**config.mk**
```make
export PLATFORM = asap7
export DESIGN_NAME = ahb_cmd_master
export DESIGN_NICKNAME = d
export VERILOG_FILES = /design/src/rtl/ahb_cmd_master.sv
export SDC_FILE = /design/constraint.sdc
export NUM_CORES = 1
export LEC_CHECK = 0
export BUFFER_PORTS_ARGS = -buffer_cell BUFx2_ASAP7_75t_R
export CAP_MARGIN = 40
export CORE_MARGIN = 2
export CORE_UTILIZATION = 35
export CORNER = TC
export CTS_BUF_LIST = BUFx4_ASAP7_75t_R BUFx8_ASAP7_75t_R
export CTS_CLUSTER_DIAMETER = 8
export CTS_CLUSTER_SIZE = 10
export DETAILED_ROUTE_END_ITERATION = 12
export PLACE_DENSITY = 0.56
export SETUP_SLACK_MARGIN = 5.0
export SYNTH_ARGS = -nofsm -noshare
export SYNTH_HDL_FRONTEND = slang
export SYNTH_SLANG_ARGS = --single-unit
```
**constraint.sdc**
```tcl
# times in ps, capacitances in fF
create_clock -name i_hclk -period 560 [get_ports i_hclk]
set_input_delay 28 -clock i_hclk [delete_from_list [all_inputs] [get_ports i_hclk]]
set_output_delay 28 -clock i_hclk [all_outputs]
set_load 5 [all_outputs]
```
**src/rtl/ahb_cmd_master.sv**
```systemverilog
// AHB-Lite single-master command engine: command FIFO feeding a two-slot address/data pipeline.
// Optional misaligned-command rejection is enabled by defining AHB_CMD_MASTER_ALIGN_CHECK_EN.
module ahb_cmd_master #(
  parameter int unsigned ADDR_W     = 16,
  parameter int unsigned FIFO_DEPTH = 4
) (
  input  logic              i_hclk,
  input  logic              i_hreset,
  input  logic              i_cmd_valid,
  output logic              o_cmd_ready,
  input  logic              i_cmd_write,
  input  logic [ADDR_W-1:0] i_cmd_addr,
  input  logic [2:0]        i_cmd_size,
  input  logic [31:0]       i_cmd_wdata,
  output logic              o_rsp_valid,
  output logic [31:0]       o_rsp_rdata,
  output logic              o_rsp_err,
  output logic              o_rsp_write,
  output logic              o_busy,
  output logic              o_hsel,
  output logic [ADDR_W-1:0] o_haddr,
  output logic [1:0]        o_htrans,
  output logic              o_hwrite,
  output logic [2:0]        o_hsize,
  output logic [3:0]        o_hprot,
  output logic [31:0]       o_hwdata,
  input  logic [31:0]       i_hrdata,
  input  logic              i_hready,
  input  logic              i_hresp
);

  localparam int unsigned PTR_W = $clog2(FIFO_DEPTH);
  localparam int unsigned CMD_W = ADDR_W + 36;
  localparam logic [PTR_W:0] FULL_CNT = (PTR_W + 1)'(FIFO_DEPTH);
  localparam logic [1:0] HTRANS_IDLE   = 2'b00;
  localparam logic [1:0] HTRANS_NONSEQ = 2'b10;

  typedef enum logic [1:0] {StIdle, StActive, StErr1} state_e;

  state_e             r_state;
  logic [CMD_W-1:0]   r_mem [FIFO_DEPTH];
  logic [PTR_W-1:0]   r_wr_ptr;
  logic [PTR_W-1:0]   r_rd_ptr;
  logic [PTR_W:0]     r_count;
  logic               r_rdy_en;

  logic               r_aph_vld;
  logic               r_aph_bad;
  logic               r_aph_write;
  logic [31:0]        r_aph_wdata;
  logic               r_dph_vld;
  logic               r_dph_bad;
  logic               r_dph_write;

  logic [1:0]         r_htrans;
  logic               r_hsel;
  logic [ADDR_W-1:0]  r_haddr;
  logic               r_hwrite;
  logic [2:0]         r_hsize;
  logic [31:0]        r_hwdata;
  logic               r_rsp_vld;
  logic [31:0]        r_rsp_rdata;
  logic               r_rsp_err;
  logic               r_rsp_write;

  logic               w_push;
  logic               w_pop;
  logic               w_fifo_ne;
  logic [CMD_W-1:0]   w_head;
  logic               w_head_write;
  logic [ADDR_W-1:0]  w_head_addr;
  logic [2:0]         w_head_size;
  logic [31:0]        w_head_wdata;
  logic               w_head_bad;

  assign w_fifo_ne    = (r_count != '0);
  assign o_cmd_ready  = r_rdy_en && (r_count != FULL_CNT);
  assign w_push       = i_cmd_valid && o_cmd_ready;
  // The head only moves into the address slot on a normal (non-error) pipeline advance.
  assign w_pop        = i_hready && (r_state != StErr1) && w_fifo_ne;

  assign w_head       = r_mem[r_rd_ptr];
  assign w_head_write = w_head[CMD_W-1];
  assign w_head_addr  = w_head[CMD_W-2 -: ADDR_W];
  assign w_head_size  = w_head[34:32];
  assign w_head_wdata = w_head[31:0];

`ifdef AHB_CMD_MASTER_ALIGN_CHECK_EN
  assign w_head_bad = ((w_head_size == 3'b001) && w_head_addr[0]) ||
                      ((w_head_size == 3'b010) && (w_head_addr[1:0] != 2'b00)) ||
                      (w_head_size > 3'b010);
`else
  assign w_head_bad = 1'b0;
`endif

  always_ff @(posedge i_hclk) begin
    if (i_hreset) begin
      r_wr_ptr <= '0;
      r_rd_ptr <= '0;
      r_count  <= '0;
      r_rdy_en <= 1'b0;
    end else begin
      r_rdy_en <= 1'b1;
      if (w_push) r_wr_ptr <= r_wr_ptr + 1'b1;
      if (w_pop)  r_rd_ptr <= r_rd_ptr + 1'b1;
      if (w_push && !w_pop) begin
        r_count <= r_count + 1'b1;
      end else if (!w_push && w_pop) begin
        r_count <= r_count - 1'b1;
      end
    end
  end

  always_ff @(posedge i_hclk) begin
    if (w_push) r_mem[r_wr_ptr] <= {i_cmd_write, i_cmd_addr, i_cmd_size, i_cmd_wdata};
  end

  always_ff @(posedge i_hclk) begin
    if (i_hreset) begin
      r_state     <= StIdle;
      r_aph_vld   <= 1'b0;
      r_aph_bad   <= 1'b0;
      r_aph_write <= 1'b0;
      r_aph_wdata <= '0;
      r_dph_vld   <= 1'b0;
      r_dph_bad   <= 1'b0;
      r_dph_write <= 1'b0;
      r_htrans    <= HTRANS_IDLE;
      r_hsel      <= 1'b0;
      r_haddr     <= '0;
      r_hwrite    <= 1'b0;
      r_hsize     <= 3'b000;
      r_hwdata    <= '0;
      r_rsp_vld   <= 1'b0;
      r_rsp_rdata <= '0;
      r_rsp_err   <= 1'b0;
      r_rsp_write <= 1'b0;
    end else begin
      r_rsp_vld <= 1'b0;
      unique case (r_state)
        StIdle, StActive: begin
          if (r_state == StIdle) begin
            if (i_hready && w_fifo_ne) r_state <= StActive;
          end else if (!r_aph_vld && !r_dph_vld && !w_fifo_ne) begin
            r_state <= StIdle;
          end
          if (i_hready) begin
            if (r_dph_vld) begin
              r_rsp_vld   <= 1'b1;
              r_rsp_write <= r_dph_write;
              r_rsp_err   <= r_dph_bad || i_hresp;
              r_rsp_rdata <= (r_dph_write || r_dph_bad) ? '0 : i_hrdata;
            end
            r_dph_vld   <= r_aph_vld;
            r_dph_bad   <= r_aph_bad;
            r_dph_write <= r_aph_write;
            if (r_aph_vld && !r_aph_bad && r_aph_write) r_hwdata <= r_aph_wdata;
            if (w_fifo_ne) begin
              r_aph_vld   <= 1'b1;
              r_aph_bad   <= w_head_bad;
              r_aph_write <= w_head_write;
              r_aph_wdata <= w_head_wdata;
              r_htrans    <= w_head_bad ? HTRANS_IDLE : HTRANS_NONSEQ;
              r_hsel      <= !w_head_bad;
              // A rejected command never reaches the bus, so address/control keep their last value.
              if (!w_head_bad) begin
                r_haddr  <= w_head_addr;
                r_hwrite <= w_head_write;
                r_hsize  <= w_head_size;
              end
            end else begin
              r_aph_vld <= 1'b0;
              r_htrans  <= HTRANS_IDLE;
              r_hsel    <= 1'b0;
            end
          end else if ((r_state == StActive) && i_hresp) begin
            r_htrans <= HTRANS_IDLE;
            r_hsel   <= 1'b0;
            r_state  <= StErr1;
          end
        end
        StErr1: begin
          if (i_hready) begin
            r_rsp_vld   <= r_dph_vld;
            r_rsp_write <= r_dph_write;
            r_rsp_err   <= r_dph_bad || i_hresp;
            r_rsp_rdata <= (r_dph_write || r_dph_bad) ? '0 : i_hrdata;
            r_dph_vld   <= 1'b0;
            // The cancelled address phase is replayed in place; the FIFO does not advance.
            if (r_aph_vld) begin
              r_htrans <= r_aph_bad ? HTRANS_IDLE : HTRANS_NONSEQ;
              r_hsel   <= !r_aph_bad;
            end
            r_state <= StActive;
          end
        end
        default: r_state <= StIdle;
      endcase
    end
  end

  assign o_busy      = w_fifo_ne || r_aph_vld || r_dph_vld;
  assign o_hsel      = r_hsel;
  assign o_haddr     = r_haddr;
  assign o_htrans    = r_htrans;
  assign o_hwrite    = r_hwrite;
  assign o_hsize     = r_hsize;
  assign o_hprot     = 4'b0011;
  assign o_hwdata    = r_hwdata;
  assign o_rsp_valid = r_rsp_vld;
  assign o_rsp_rdata = r_rsp_rdata;
  assign o_rsp_err   = r_rsp_err;
  assign o_rsp_write = r_rsp_write;

endmodule

```
==> results of run 1 <==
routing by layer:
metal / part of all wire [%] / routed length [µm] / track usage [%]
M7: 0 / 0 / 0
M6: 0 / 0 / 0
M5: 3.6 / 178 / 1.85
M4: 8.2 / 408 / 1.87
M3: 43 / 2140 / 13.0
M2: 45 / 2240 / 17.7
metrics by stage:
stage / cell area [µm²] / utilization, % / hold WS [ps] / power, mW
floorplan: 215 / - / 36.2 / 2.21
global placement: 223 / 36.8 / 58.4 / 2.32
detailed placement: 225 / 37.1 / 58.6 / 2.35
CTS: 251 / 41.3 / 0.0337 / 2.91
global route: 251 / 41.3 / 0.0953 / 3.00
finish: 251 / 41.3 / 4.31 / 2.90
final timing paths:
check	start	endpoint	slack, ps
worst max-delay path	r_count[0]	r_aph_wdata[6]	167
worst min-delay path	i_cmd_wdata[7]	r_mem[0][7]	4
worst max register to register	r_count[0]	r_aph_wdata[6]	167
worst min register to register	r_aph_wdata[25]	r_aph_wdata[25]	60
flip-flops by register name (all words and copies together) (netlist names):
register	flops
r_mem	208
o_hwdata	32
o_rsp_rdata	32
r_aph_wdata	32
o_haddr	16
o_hsize	3
r_count	3
r_rd_ptr	2
r_state	2
r_wr_ptr	2
o_hsel	1
o_hwrite	1
o_rsp_err	1
o_rsp_valid	1
o_rsp_write	1
r_aph_vld	1
r_dph_vld	1
r_dph_write	1
r_rdy_en	1
cell usage in the layout (no fill, tap or decap), drive strengths merged, types with 2 or more instances in the layout:
master / count
BUF: 488
DFFHQN: 341
INV: 193
AO21: 192
OA211: 142
NAND2: 142
NOR2: 138
OA21: 88
AND2: 62
AOI211: 54
AND4: 53
AND3: 40
OR3: 24
XNOR2: 4
TIELO: 3
AO211: 2
OR2: 2
AOI21: 2
TIEHI: 2
logic make-up (layout without fill, tap and decap cells):
group	after synthesis	after routing	synth area share (%)
AOI/OAI and AO/OA	483	483	24.6
buffers and inverters	333	681	9.42
xor gates and xnor gates	5	5	0.373
adders and majority gates	1	1	0.0949
DFF	341	341	46.2
and+or+nand+nor	462	462	19.2
other	2	5	0.0407
cell usage after synthesis:
cell type,instances,area (µm²)
AO211x2_ASAP7_75t_R,2,0.467
BUFx3_ASAP7_75t_R,47,4.11
OR3x1_ASAP7_75t_R,24,2.10
BUFx2_ASAP7_75t_R,90,6.56
XNOR2x2_ASAP7_75t_R,4,0.642
BUFx4f_ASAP7_75t_R,3,0.350
INVx3_ASAP7_75t_R,1,0.0729
AND2x2_ASAP7_75t_R,61,5.34
FAx1_ASAP7_75t_R,1,0.204
NOR2x1_ASAP7_75t_R,138,12.1
BUFx6f_ASAP7_75t_R,3,0.437
AOI211x1_ASAP7_75t_R,54,9.45
OA33x2_ASAP7_75t_R,1,0.146
AND3x1_ASAP7_75t_R,40,3.50
AO32x1_ASAP7_75t_R,1,0.117
AND4x1_ASAP7_75t_R,53,5.41
TIEHIx1_ASAP7_75t_R,1,0.0437
NAND2x2_ASAP7_75t_R,1,0.146
BUFx12f_ASAP7_75t_R,2,0.525
OA21x2_ASAP7_75t_R,88,8.98
OAI22x1_ASAP7_75t_R,1,0.146
AO21x1_ASAP7_75t_R,192,16.8
INVx2_ASAP7_75t_R,1,0.0583
TIELOx1_ASAP7_75t_R,1,0.0437
OA211x2_ASAP7_75t_R,142,16.6
AOI21x1_ASAP7_75t_R,2,0.233
XOR2x2_ASAP7_75t_R,1,0.160
DFFHQNx1_ASAP7_75t_R,341,99.4
INVx1_ASAP7_75t_R,186,8.14
AND2x4_ASAP7_75t_R,1,0.146
NAND2x1_ASAP7_75t_R,141,12.3
NAND3x1_ASAP7_75t_R,1,0.160
OR2x2_ASAP7_75t_R,2,0.175
repair_timing:
action | 4_1_cts | 5_1_grt
hold endpoints to repair | 247 | 4
hold buffers | 237 | 3
gates resized for setup | 0 | 0
area by class of cell:
cell class | instances | area [µm²] | area share (%)
well taps | 182 | 5.31 | 2.11
inverters | 188 | 8.30 | 3.31
tie cells | 5 | 0.219 | 0.0871
multi-input cells | 951 | 95.3 | 38.0
clock inverters | 5 | 0.408 | 0.163
clock buffers | 47 | 7.71 | 3.07
flip-flops and latches | 341 | 99.5 | 39.6
repair buffers | 441 | 34.3 | 13.7
power groups by stage:
stage / clock [mW] / sequential (mW) / combinational (mW)
after floorplan: 0 / 1.30 / 0.912
after global placement: 0 / 1.33 / 0.989
after detailed placement: 0 / 1.33 / 1.02
after CTS: 0.526 / 1.30 / 1.08
after global routing: 0.550 / 1.32 / 1.13
final: 0.515 / 1.30 / 1.08
worst max-delay path, cell delays in order, from the launching register on:
cell,delay (ps)
DFFHQNx1_ASAP7_75t_R,79
AND3x1_ASAP7_75t_R,41
OR2x2_ASAP7_75t_R,68
INVx3_ASAP7_75t_R,80
OA211x2_ASAP7_75t_R,76
AOI211x1_ASAP7_75t_R,15
==> impl_metrics.env, run 1 <==
export IMPL_status="finished, final reports clean"
export IMPL_endpoint_kind="register"
export IMPL_rsz0062_at_grt="false"
export IMPL_floorplan_rows=91
export IMPL_dieWidth_um=28.8
export IMPL_synth_cells=1627
export IMPL_wire_length_of_the_first_global_routing_pass_um=7610
export IMPL_power_switching_mw=0.902
export IMPL_numPlacedInstances=1868
export IMPL_worst_slack_ps=167
export IMPL_finalSetupViolations=0
export IMPL_cts_htree_levels=2
export IMPL_drive_above_1_share_pct=40.6
export IMPL_setup_tns_final_ps=0
export IMPL_syn_to_final_growth_pct=16.7
export IMPL_fin_crit_sh_pct=70.1
export IMPL_power_combinational_fraction_pct=37.2
export IMPL_mappedNetlistArea_um2=215
export IMPL_synth_seq_area_share_pct=46.2
export IMPL_cp_required_ps=623
export IMPL_pwr_density_cell_nw_per_um2=11500
export IMPL_detail_route_antenna_nets=0
export IMPL_portBuffers=179
export IMPL_grt_start_max_net_pins=83
export IMPL_cp_start_kind="register"
export IMPL_finalCriticalPeriod_ps=393
export IMPL_timing_reg2reg_worst_path_depth=5
export IMPL_gp_congestion=0.528
export IMPL_internal_power_mw=1.99
export IMPL_cts_root_buf="BUFx8_ASAP7_75t_R"
export IMPL_floorplan_die_area_um2=829
export IMPL_tritoncts_num_buffers=40
export IMPL_worstSetupPathType="register to register"
export IMPL_antenna_cells_inserted=0
export IMPL_grt_usage_pct=7.05
export IMPL_final_max_slew_viol_count=0
export IMPL_pwr_share_seq_pct=45.0
export IMPL_drt_initial_drc_count=246
export IMPL_worst_setup_slack_before_clock_tree_synthesis_ps=181
export IMPL_global_route_overflow_total=0
export IMPL_hold_path_class="input pin to register"
export IMPL_path_clk_slew_ps=15
export IMPL_switching_share_pct=31.2
export IMPL_cts_setup_buffers=0
export IMPL_post_drt_wl_per_cell_um=2.30
export IMPL_tritoncts="done"
export IMPL_post_dp_hpwl_um=3010
export IMPL_yosys_register_bits=341
export IMPL_post_synth_cell_area_avg_um2=0.132
export IMPL_ys_types=33
export IMPL_coreArea_um2=608
export IMPL_dieHeight_um=28.8
export IMPL_worstHoldPathCells=4
export IMPL_clk_sinks=341
export IMPL_post_route_drc_count=0
export IMPL_count_of_maximum_capacitance_violations=0
export IMPL_timing_worst_slew_pin_value_ps=234
export IMPL_initial_core_utilization_pct=35.4
export IMPL_worst_endpoint_arrival_ps=455
export IMPL_routed_via_density=6.92
export IMPL_vias=14900
export IMPL_path_max_fanout=52
export IMPL_final_cells=2160
export IMPL_worst_ir_drop_vdd_mv=4.04
export IMPL_maximum_clock_skew_at_final_layout_ps=6.77
export IMPL_via_count_of_the_first_global_routing_pass=13900
export IMPL_finalWirelength_um=4960
export IMPL_clk_path_buf_depth=3
export IMPL_yosysWarningCount=1
export IMPL_timing_max_slew_rel_slack_pct=26.8
export IMPL_drt_pass1_iterations=4
export IMPL_hold_viol_final=0
export IMPL_timing_fmax_ghz=2.55
export IMPL_final_nets=2058
export IMPL_floorplan_io_pins=185
export IMPL_leakage_nw=222
export IMPL_fillers=2930
export IMPL_clkLatencyLatePin_ps=86
export IMPL_power_share_clock_pct=17.8
No activity file was read; power rests on OpenSTA's default activity.
==> run 2: changes to the inputs <==
- PLACE_DENSITY: 0.56 -> 0.58
- clock period: 560 -> 350 ps (I/O delays scaled with it)
==> run 2 against run 1 <==
- count of clock-buffer cells in the layout grew 10
- total power grew 64%
- hold slack gained 2.9 ps
- cell count grew 5.0%
- critical path depth grew 1
- non-clock buffer count grew 97
- sequential share of layout area shrank 1.4 points
- wire length grew 2.2%
==> impl_metrics.env, run 2 (same netlist as run 1, synthesis figures left out) <==
export IMPL_status="finished, final reports clean"
export IMPL_slowest_delay_ps=77
export IMPL_slowest_stage="DFFHQNx3_ASAP7_75t_R"
export IMPL_pwr_density_cell_nw_per_um2=18200
export IMPL_finalSetupViolations=0
export IMPL_worstReg2RegEnd="r_aph_wdata[13]"
export IMPL_vias=15500
export IMPL_clk_sinks=341
export IMPL_timing_fmax_ghz=2.97
export IMPL_grt_start_max_net_pins=100
export IMPL_drt_initial_drc_count=317
export IMPL_wire_length_of_the_first_global_routing_pass_um=7820
export IMPL_cts_htree_levels=2
export IMPL_fin_crit_sh_pct=96.3
export IMPL_cts_hold_repair_buffers=308
export IMPL_tritoncts_num_buffers=41
export IMPL_timing_worst_slew_pin_value_ps=205
export IMPL_tritoncts="done"
export IMPL_post_drt_wl_per_cell_um=2.23
export IMPL_clkLatencyLatePin_ps=86
export IMPL_worstHoldEndpoint="r_rdy_en"
export IMPL_worst_slack_ps=13.0
export IMPL_leakage_nw=235
export IMPL_finalCriticalPeriod_ps=337
export IMPL_hold_viol_final=0
export IMPL_post_route_drc_count=0
export IMPL_cts_root_buf="BUFx8_ASAP7_75t_R"
export IMPL_worst_setup_slack_before_clock_tree_synthesis_ps=16.7
export IMPL_cp_cell_sequence="BUFx10 > NAND2x1 > OA211x2 > INVx1 > OA211x2 > AOI211x1"
export IMPL_regToRegStartpoint="r_rd_ptr[0]"
export IMPL_antenna_cells_inserted=0
export IMPL_min_delay_start="i_hreset"
export IMPL_timing_max_slew_rel_slack_pct=35.9
export IMPL_fillers=2964
export IMPL_hold_path_class="input pin to register"
export IMPL_grt_usage_pct=7.18
export IMPL_finalWirelength_um=5070
export IMPL_largest_reg_flops=208
export IMPL_placedInstanceArea_um2=228
export IMPL_worstSetupPathType="register to register"
export IMPL_timing_critical_path_mode_cell="OA211x2_ASAP7_75t_R"
export IMPL_top_register="r_mem"
export IMPL_dieWidth_um=28.8
export IMPL_setup_tns_final_ps=0
export IMPL_via_count_of_the_first_global_routing_pass=14400
export IMPL_dieHeight_um=28.8
export IMPL_worst_endpoint_arrival_ps=402
export IMPL_count_of_maximum_capacitance_violations=0
export IMPL_final_max_slew_viol_count=0
export IMPL_layout_commonest_cell="BUFx2_ASAP7_75t_R"
export IMPL_drive_above_1_share_pct=43.7
export IMPL_routed_via_density=6.82
export IMPL_finalHoldWorstSlack_ps=7.21
export IMPL_final_cell_area_um2=260
export IMPL_global_route_overflow_total=0
export IMPL_path_max_fanout=99
export IMPL_cts_resized=0
export IMPL_path_clk_slew_ps=15
export IMPL_cp_required_ps=415
export IMPL_initial_core_utilization_pct=35.4
export IMPL_drt_pass1_iterations=5
export IMPL_worst_ir_drop_vdd_mv=5.96
export IMPL_detail_route_antenna_nets=0
export IMPL_final_nets=2156
export IMPL_gp_congestion=0.526
export IMPL_maximum_clock_skew_at_final_layout_ps=6.14
export IMPL_floorplan_io_pins=185
export IMPL_worstHoldPathCells=3
export IMPL_cts_setup_buffers=0
export IMPL_storage_element_area_um2=99.5
export IMPL_multi_input_area_um2=95.3
export IMPL_floorplan_rows=91
export IMPL_crit_buf_inv=2
export IMPL_reg2reg_slack_ps=13
export IMPL_post_dp_hpwl_um=3210
export IMPL_mostFrequentLayoutCells="BUFx2_ASAP7_75t_R, DFFHQNx1_ASAP7_75t_R, AO21x1_ASAP7_75t_R, INVx1_ASAP7_75t_R, OA211x2_ASAP7_75t_R"
export IMPL_portBuffers=179
export IMPL_syn_to_final_growth_pct=20.9
export IMPL_timing_reg2reg_worst_path_depth=6
export IMPL_clk_path_buf_depth=3
export IMPL_floorplan_die_area_um2=829
export IMPL_coreArea_um2=608
export IMPL_cp_start_kind="register"
export IMPL_endpoint_kind="register"
export IMPL_rsz0062_at_grt="false"
export IMPL_worst_path_dominant_cell_family="compound AO/OA/AOI/OAI gates"
==> run 2: cell types whose count changed in the layout (fill, tap and decap cells not counted), moves of 2 or more <==
cell                change
BUFx2_ASAP7_75t_R      +68
BUFx6f_ASAP7_75t_R     +12
BUFx10_ASAP7_75t_R      +2
INVx4_ASAP7_75t_R       -3
BUFx3_ASAP7_75t_R      +18
BUFx24_ASAP7_75t_R      -2
BUFx4_ASAP7_75t_R       +9
==> run 2: power by group <==
part | leakage (nW) | switching [mW] | internal (mW)
Combinational | 145 | 0.823 | 0.944
Clock | 12.4 | 0.411 | 0.485
Sequential | 77.0 | 0.231 | 1.84
==> run 2: cell type report <==
class,instances,share of cell area [%]
flip-flops and latches,341,38.3
tie cells,5,0.0841
repair buffers,538,16.1
clock buffers,57,3.39
inverters,188,3.19
multi-input cells,951,36.7
clock inverters,6,0.292
well taps,182,2.04
==> run 2: how the worst max path moves through the flow <==
stage          slack [ps]  cells past startpoint         endpoint   startpoint
3_3_place_gp           19                      9       r_count[2]   r_count[1]
5_1_grt                 8                      9       r_count[2]   r_count[1]
3_5_place_dp           17                      9       r_count[2]   r_count[1]
6_report               13                      6  r_aph_wdata[13]  r_rd_ptr[0]
2_1_floorplan           5                     10       r_count[2]   r_count[1]
4_1_cts                19                      9       r_count[2]   r_count[1]
==> run 2: metal layers <==
layer	GRT usage, %	part of all wire (%)	routed length, µm	vias up
M4	1.86	8.7	443	141
M1	-	-	-	6293
M3	13.3	44	2210	729
M7	0	0	0	-
M5	1.76	3.3	168	0
M6	0	0	0	0
M2	18.1	44	2240	8311
==> run 2: tightest hold or removal path: cells and delay by family <==
| kind | cells | cell delay, ps |
|---|---|---|
| buffers and inverters | 3 | 69 |
==> run 2: per-stage QoR <==
step / power [mW] / util, % / cells
floorplan: 3.54 / - / 1630
global placement: 3.74 / 37.5 / 1897
detailed placement: 3.75 / 37.5 / 1897
CTS: 4.76 / 42.8 / 2268
global route: 4.91 / 42.8 / 2268
finish: 4.73 / 42.8 / 2268
==> run 3: changes to the inputs <==
- CTS_CLUSTER_SIZE: 10 -> unset
- PLACE_DENSITY: 0.58 -> 0.56
- clock period: 350 -> 390 ps (I/O delays scaled with it)
==> run 3 against run 2 <==
- via count down 0.36%
- worst setup slack gained 29 ps
- count of clock-buffer cells in the layout increased by 17
- critical endpoint is now r_count[2]
==> impl_metrics.env, run 3 (same netlist as run 1, synthesis figures left out) <==
export IMPL_status="finished, final reports clean"
export IMPL_detail_route_antenna_nets=0
export IMPL_gp_congestion=0.533
export IMPL_worst_setup_slack_before_clock_tree_synthesis_ps=34.6
export IMPL_floorplan_die_area_um2=829
export IMPL_worstSetupPathType="register to register"
export IMPL_fin_crit_sh_pct=89.1
export IMPL_top_register="r_mem"
export IMPL_clk_sinks=341
export IMPL_cp_required_ps=464
export IMPL_final_cell_area_um2=260
export IMPL_finalCriticalPeriod_ps=347
export IMPL_maximum_clock_skew_at_final_layout_ps=6.41
export IMPL_grt_start_max_net_pins=105
export IMPL_final_cells=2262
export IMPL_floorplan_rows=91
export IMPL_dieWidth_um=28.8
export IMPL_worst_ir_drop_vdd_mv=4.07
export IMPL_count_of_maximum_capacitance_violations=0
export IMPL_hold_path_class="input pin to register"
export IMPL_post_drt_wl_per_cell_um=2.22
export IMPL_cts_root_buf="BUFx8_ASAP7_75t_R"
export IMPL_leakage_nw=233
export IMPL_mostFrequentLayoutCells="BUFx2_ASAP7_75t_R, DFFHQNx1_ASAP7_75t_R, AO21x1_ASAP7_75t_R, INVx1_ASAP7_75t_R, OA211x2_ASAP7_75t_R"
export IMPL_numPlacedInstances=1875
export IMPL_global_route_overflow_total=0
export IMPL_wire_length_of_the_first_global_routing_pass_um=7680
export IMPL_floorplan_io_pins=185
export IMPL_vias=15400
export IMPL_setup_tns_final_ps=0
export IMPL_tritoncts_num_buffers=45
export IMPL_timing_fmax_ghz=2.88
export IMPL_cts_setup_buffers=0
export IMPL_drt_initial_drc_count=335
export IMPL_slowest_delay_ps=76
export IMPL_post_dp_hpwl_um=3030
export IMPL_layout_commonest_cell="BUFx2_ASAP7_75t_R"
export IMPL_worst_path_dominant_cell_family="simple AND/OR/NAND/NOR gates"
export IMPL_grt_usage_pct=7.07
export IMPL_drt_pass1_iterations=4
export IMPL_cts_htree_levels=2
export IMPL_finalWirelength_um=5010
export IMPL_timing_max_slew_rel_slack_pct=48.0
export IMPL_timing_worst_slew_pin_value_ps=166
export IMPL_p_total_mw=4.39
export IMPL_clkLatencyLatePin_ps=87
export IMPL_tritoncts="done"
export IMPL_routed_via_density=6.82
export IMPL_coreArea_um2=608
export IMPL_worst_slack_ps=42.5
export IMPL_clk_path_buf_depth=3
export IMPL_endpoint_kind="register"
export IMPL_drive_above_1_share_pct=43.8
export IMPL_hold_viol_final=0
export IMPL_m2_length_um=2270
export IMPL_fillers=3014
export IMPL_syn_to_final_growth_pct=21.0
export IMPL_rsz0062_at_grt="false"
export IMPL_final_nets=2137
export IMPL_cp_start_kind="register"
export IMPL_path_clk_slew_ps=15
export IMPL_slowest_stage="DFFHQNx2_ASAP7_75t_R"
export IMPL_cp_cell_sequence="NAND3x1 > OA211x2 > NOR2x1 > FAx1 > INVx1 > OR3x1 > OA33x2 > XNOR2x2 > AND2x2"
export IMPL_detailroute_wirelength_m3_um=2150
export IMPL_portBuffers=179
export IMPL_post_route_drc_count=0
export IMPL_crit_buf_inv=1
export IMPL_via_count_of_the_first_global_routing_pass=14100
export IMPL_initial_core_utilization_pct=35.4
export IMPL_dieHeight_um=28.8
export IMPL_worst_endpoint_arrival_ps=422
export IMPL_pwr_density_cell_nw_per_um2=16900
export IMPL_path_max_fanout=6
export IMPL_wl_m4_um=403
export IMPL_antenna_cells_inserted=0
export IMPL_finalSetupViolations=0
export IMPL_largest_reg_flops=208
export IMPL_placedInstanceArea_um2=225
export IMPL_final_max_slew_viol_count=0
-- run 3: cell count changes in the layout (fill, tap and decap cells not counted), moves of 2 or more --
cell | before | now
BUFx8_ASAP7_75t_R | 41 | 55
BUFx3_ASAP7_75t_R | 27 | 15
BUFx6f_ASAP7_75t_R | 21 | 11
NOR2x1_ASAP7_75t_R | 138 | 134
NOR2x2_ASAP7_75t_R | 0 | 4
BUFx4_ASAP7_75t_R | 16 | 19
INVx2_ASAP7_75t_R | 3 | 5
-- run 3: layer usage --
metal / track usage (%) / up-vias
M7: 0 / -
M6: 0 / 0
M5: 1.86 / 2
M4: 1.60 / 147
M3: 13.0 / 678
M2: 18.1 / 8323
M1: - / 6268
-- run 3: power by group --
group / leakage, nW / total, mW / switching (mW) / internal (mW)
logic: 140 / 1.57 / 0.727 / 0.841
clock network: 15.9 / 0.949 / 0.383 / 0.566
registers: 77.1 / 1.87 / 0.222 / 1.65
total: 233 / 4.39 / 1.33 / 3.06
-- run 3: cell type report --
cell class / count / area [µm²] / area share (%)
Sequential cell: 341 / 99.5 / 38.2
Multi-Input combinational cell: 951 / 95.5 / 36.7
Timing Repair Buffer: 515 / 39.2 / 15.1
Clock buffer: 74 / 11.6 / 4.44
Inverter: 188 / 8.30 / 3.19
Tap cell: 182 / 5.31 / 2.04
Clock inverter: 6 / 0.685 / 0.263
Tie cell: 5 / 0.219 / 0.0840
-- run 3: worst reg2reg max path, delay by kind of cell (launching register included) --
kind,cells,stage delay (ps)
fa+ha+maj,1,33
flops,1,76
simple gates,4,100
compound gates,2,84
xor+xnor,1,30
buf+inv,1,15
-- run 3: final timing paths --
check / slack [ps] / end / start / cells past startpoint
worst max register to register: 43 / r_count[2] / r_count[1] / 9
worst max-delay path: 43 / r_count[2] / r_count[1] / 9
worst min-delay path: 6 / r_rdy_en / i_hreset / 4
worst min register to register: 61 / r_aph_wdata[12] / r_aph_wdata[12] / 1
-- run 3: metrics by stage --
step | utilization (%) | hold WS (ps)
2_1_floorplan | - | 27.7
3_3_place_gp | 37.1 | 49.6
5_1_grt | 42.8 | 0.384
4_1_cts | 42.8 | 0.290
3_5_place_dp | 37.1 | 50.1
6_report | 42.8 | 6.09
-- run 3: what timing repair did --
action | 4_1_cts | 5_1_grt
gates resized for setup | 0 | 6
hold buffers | 305 | 2
hold endpoints to repair | 254 | 2
setup endpoints to repair | 0 | 22
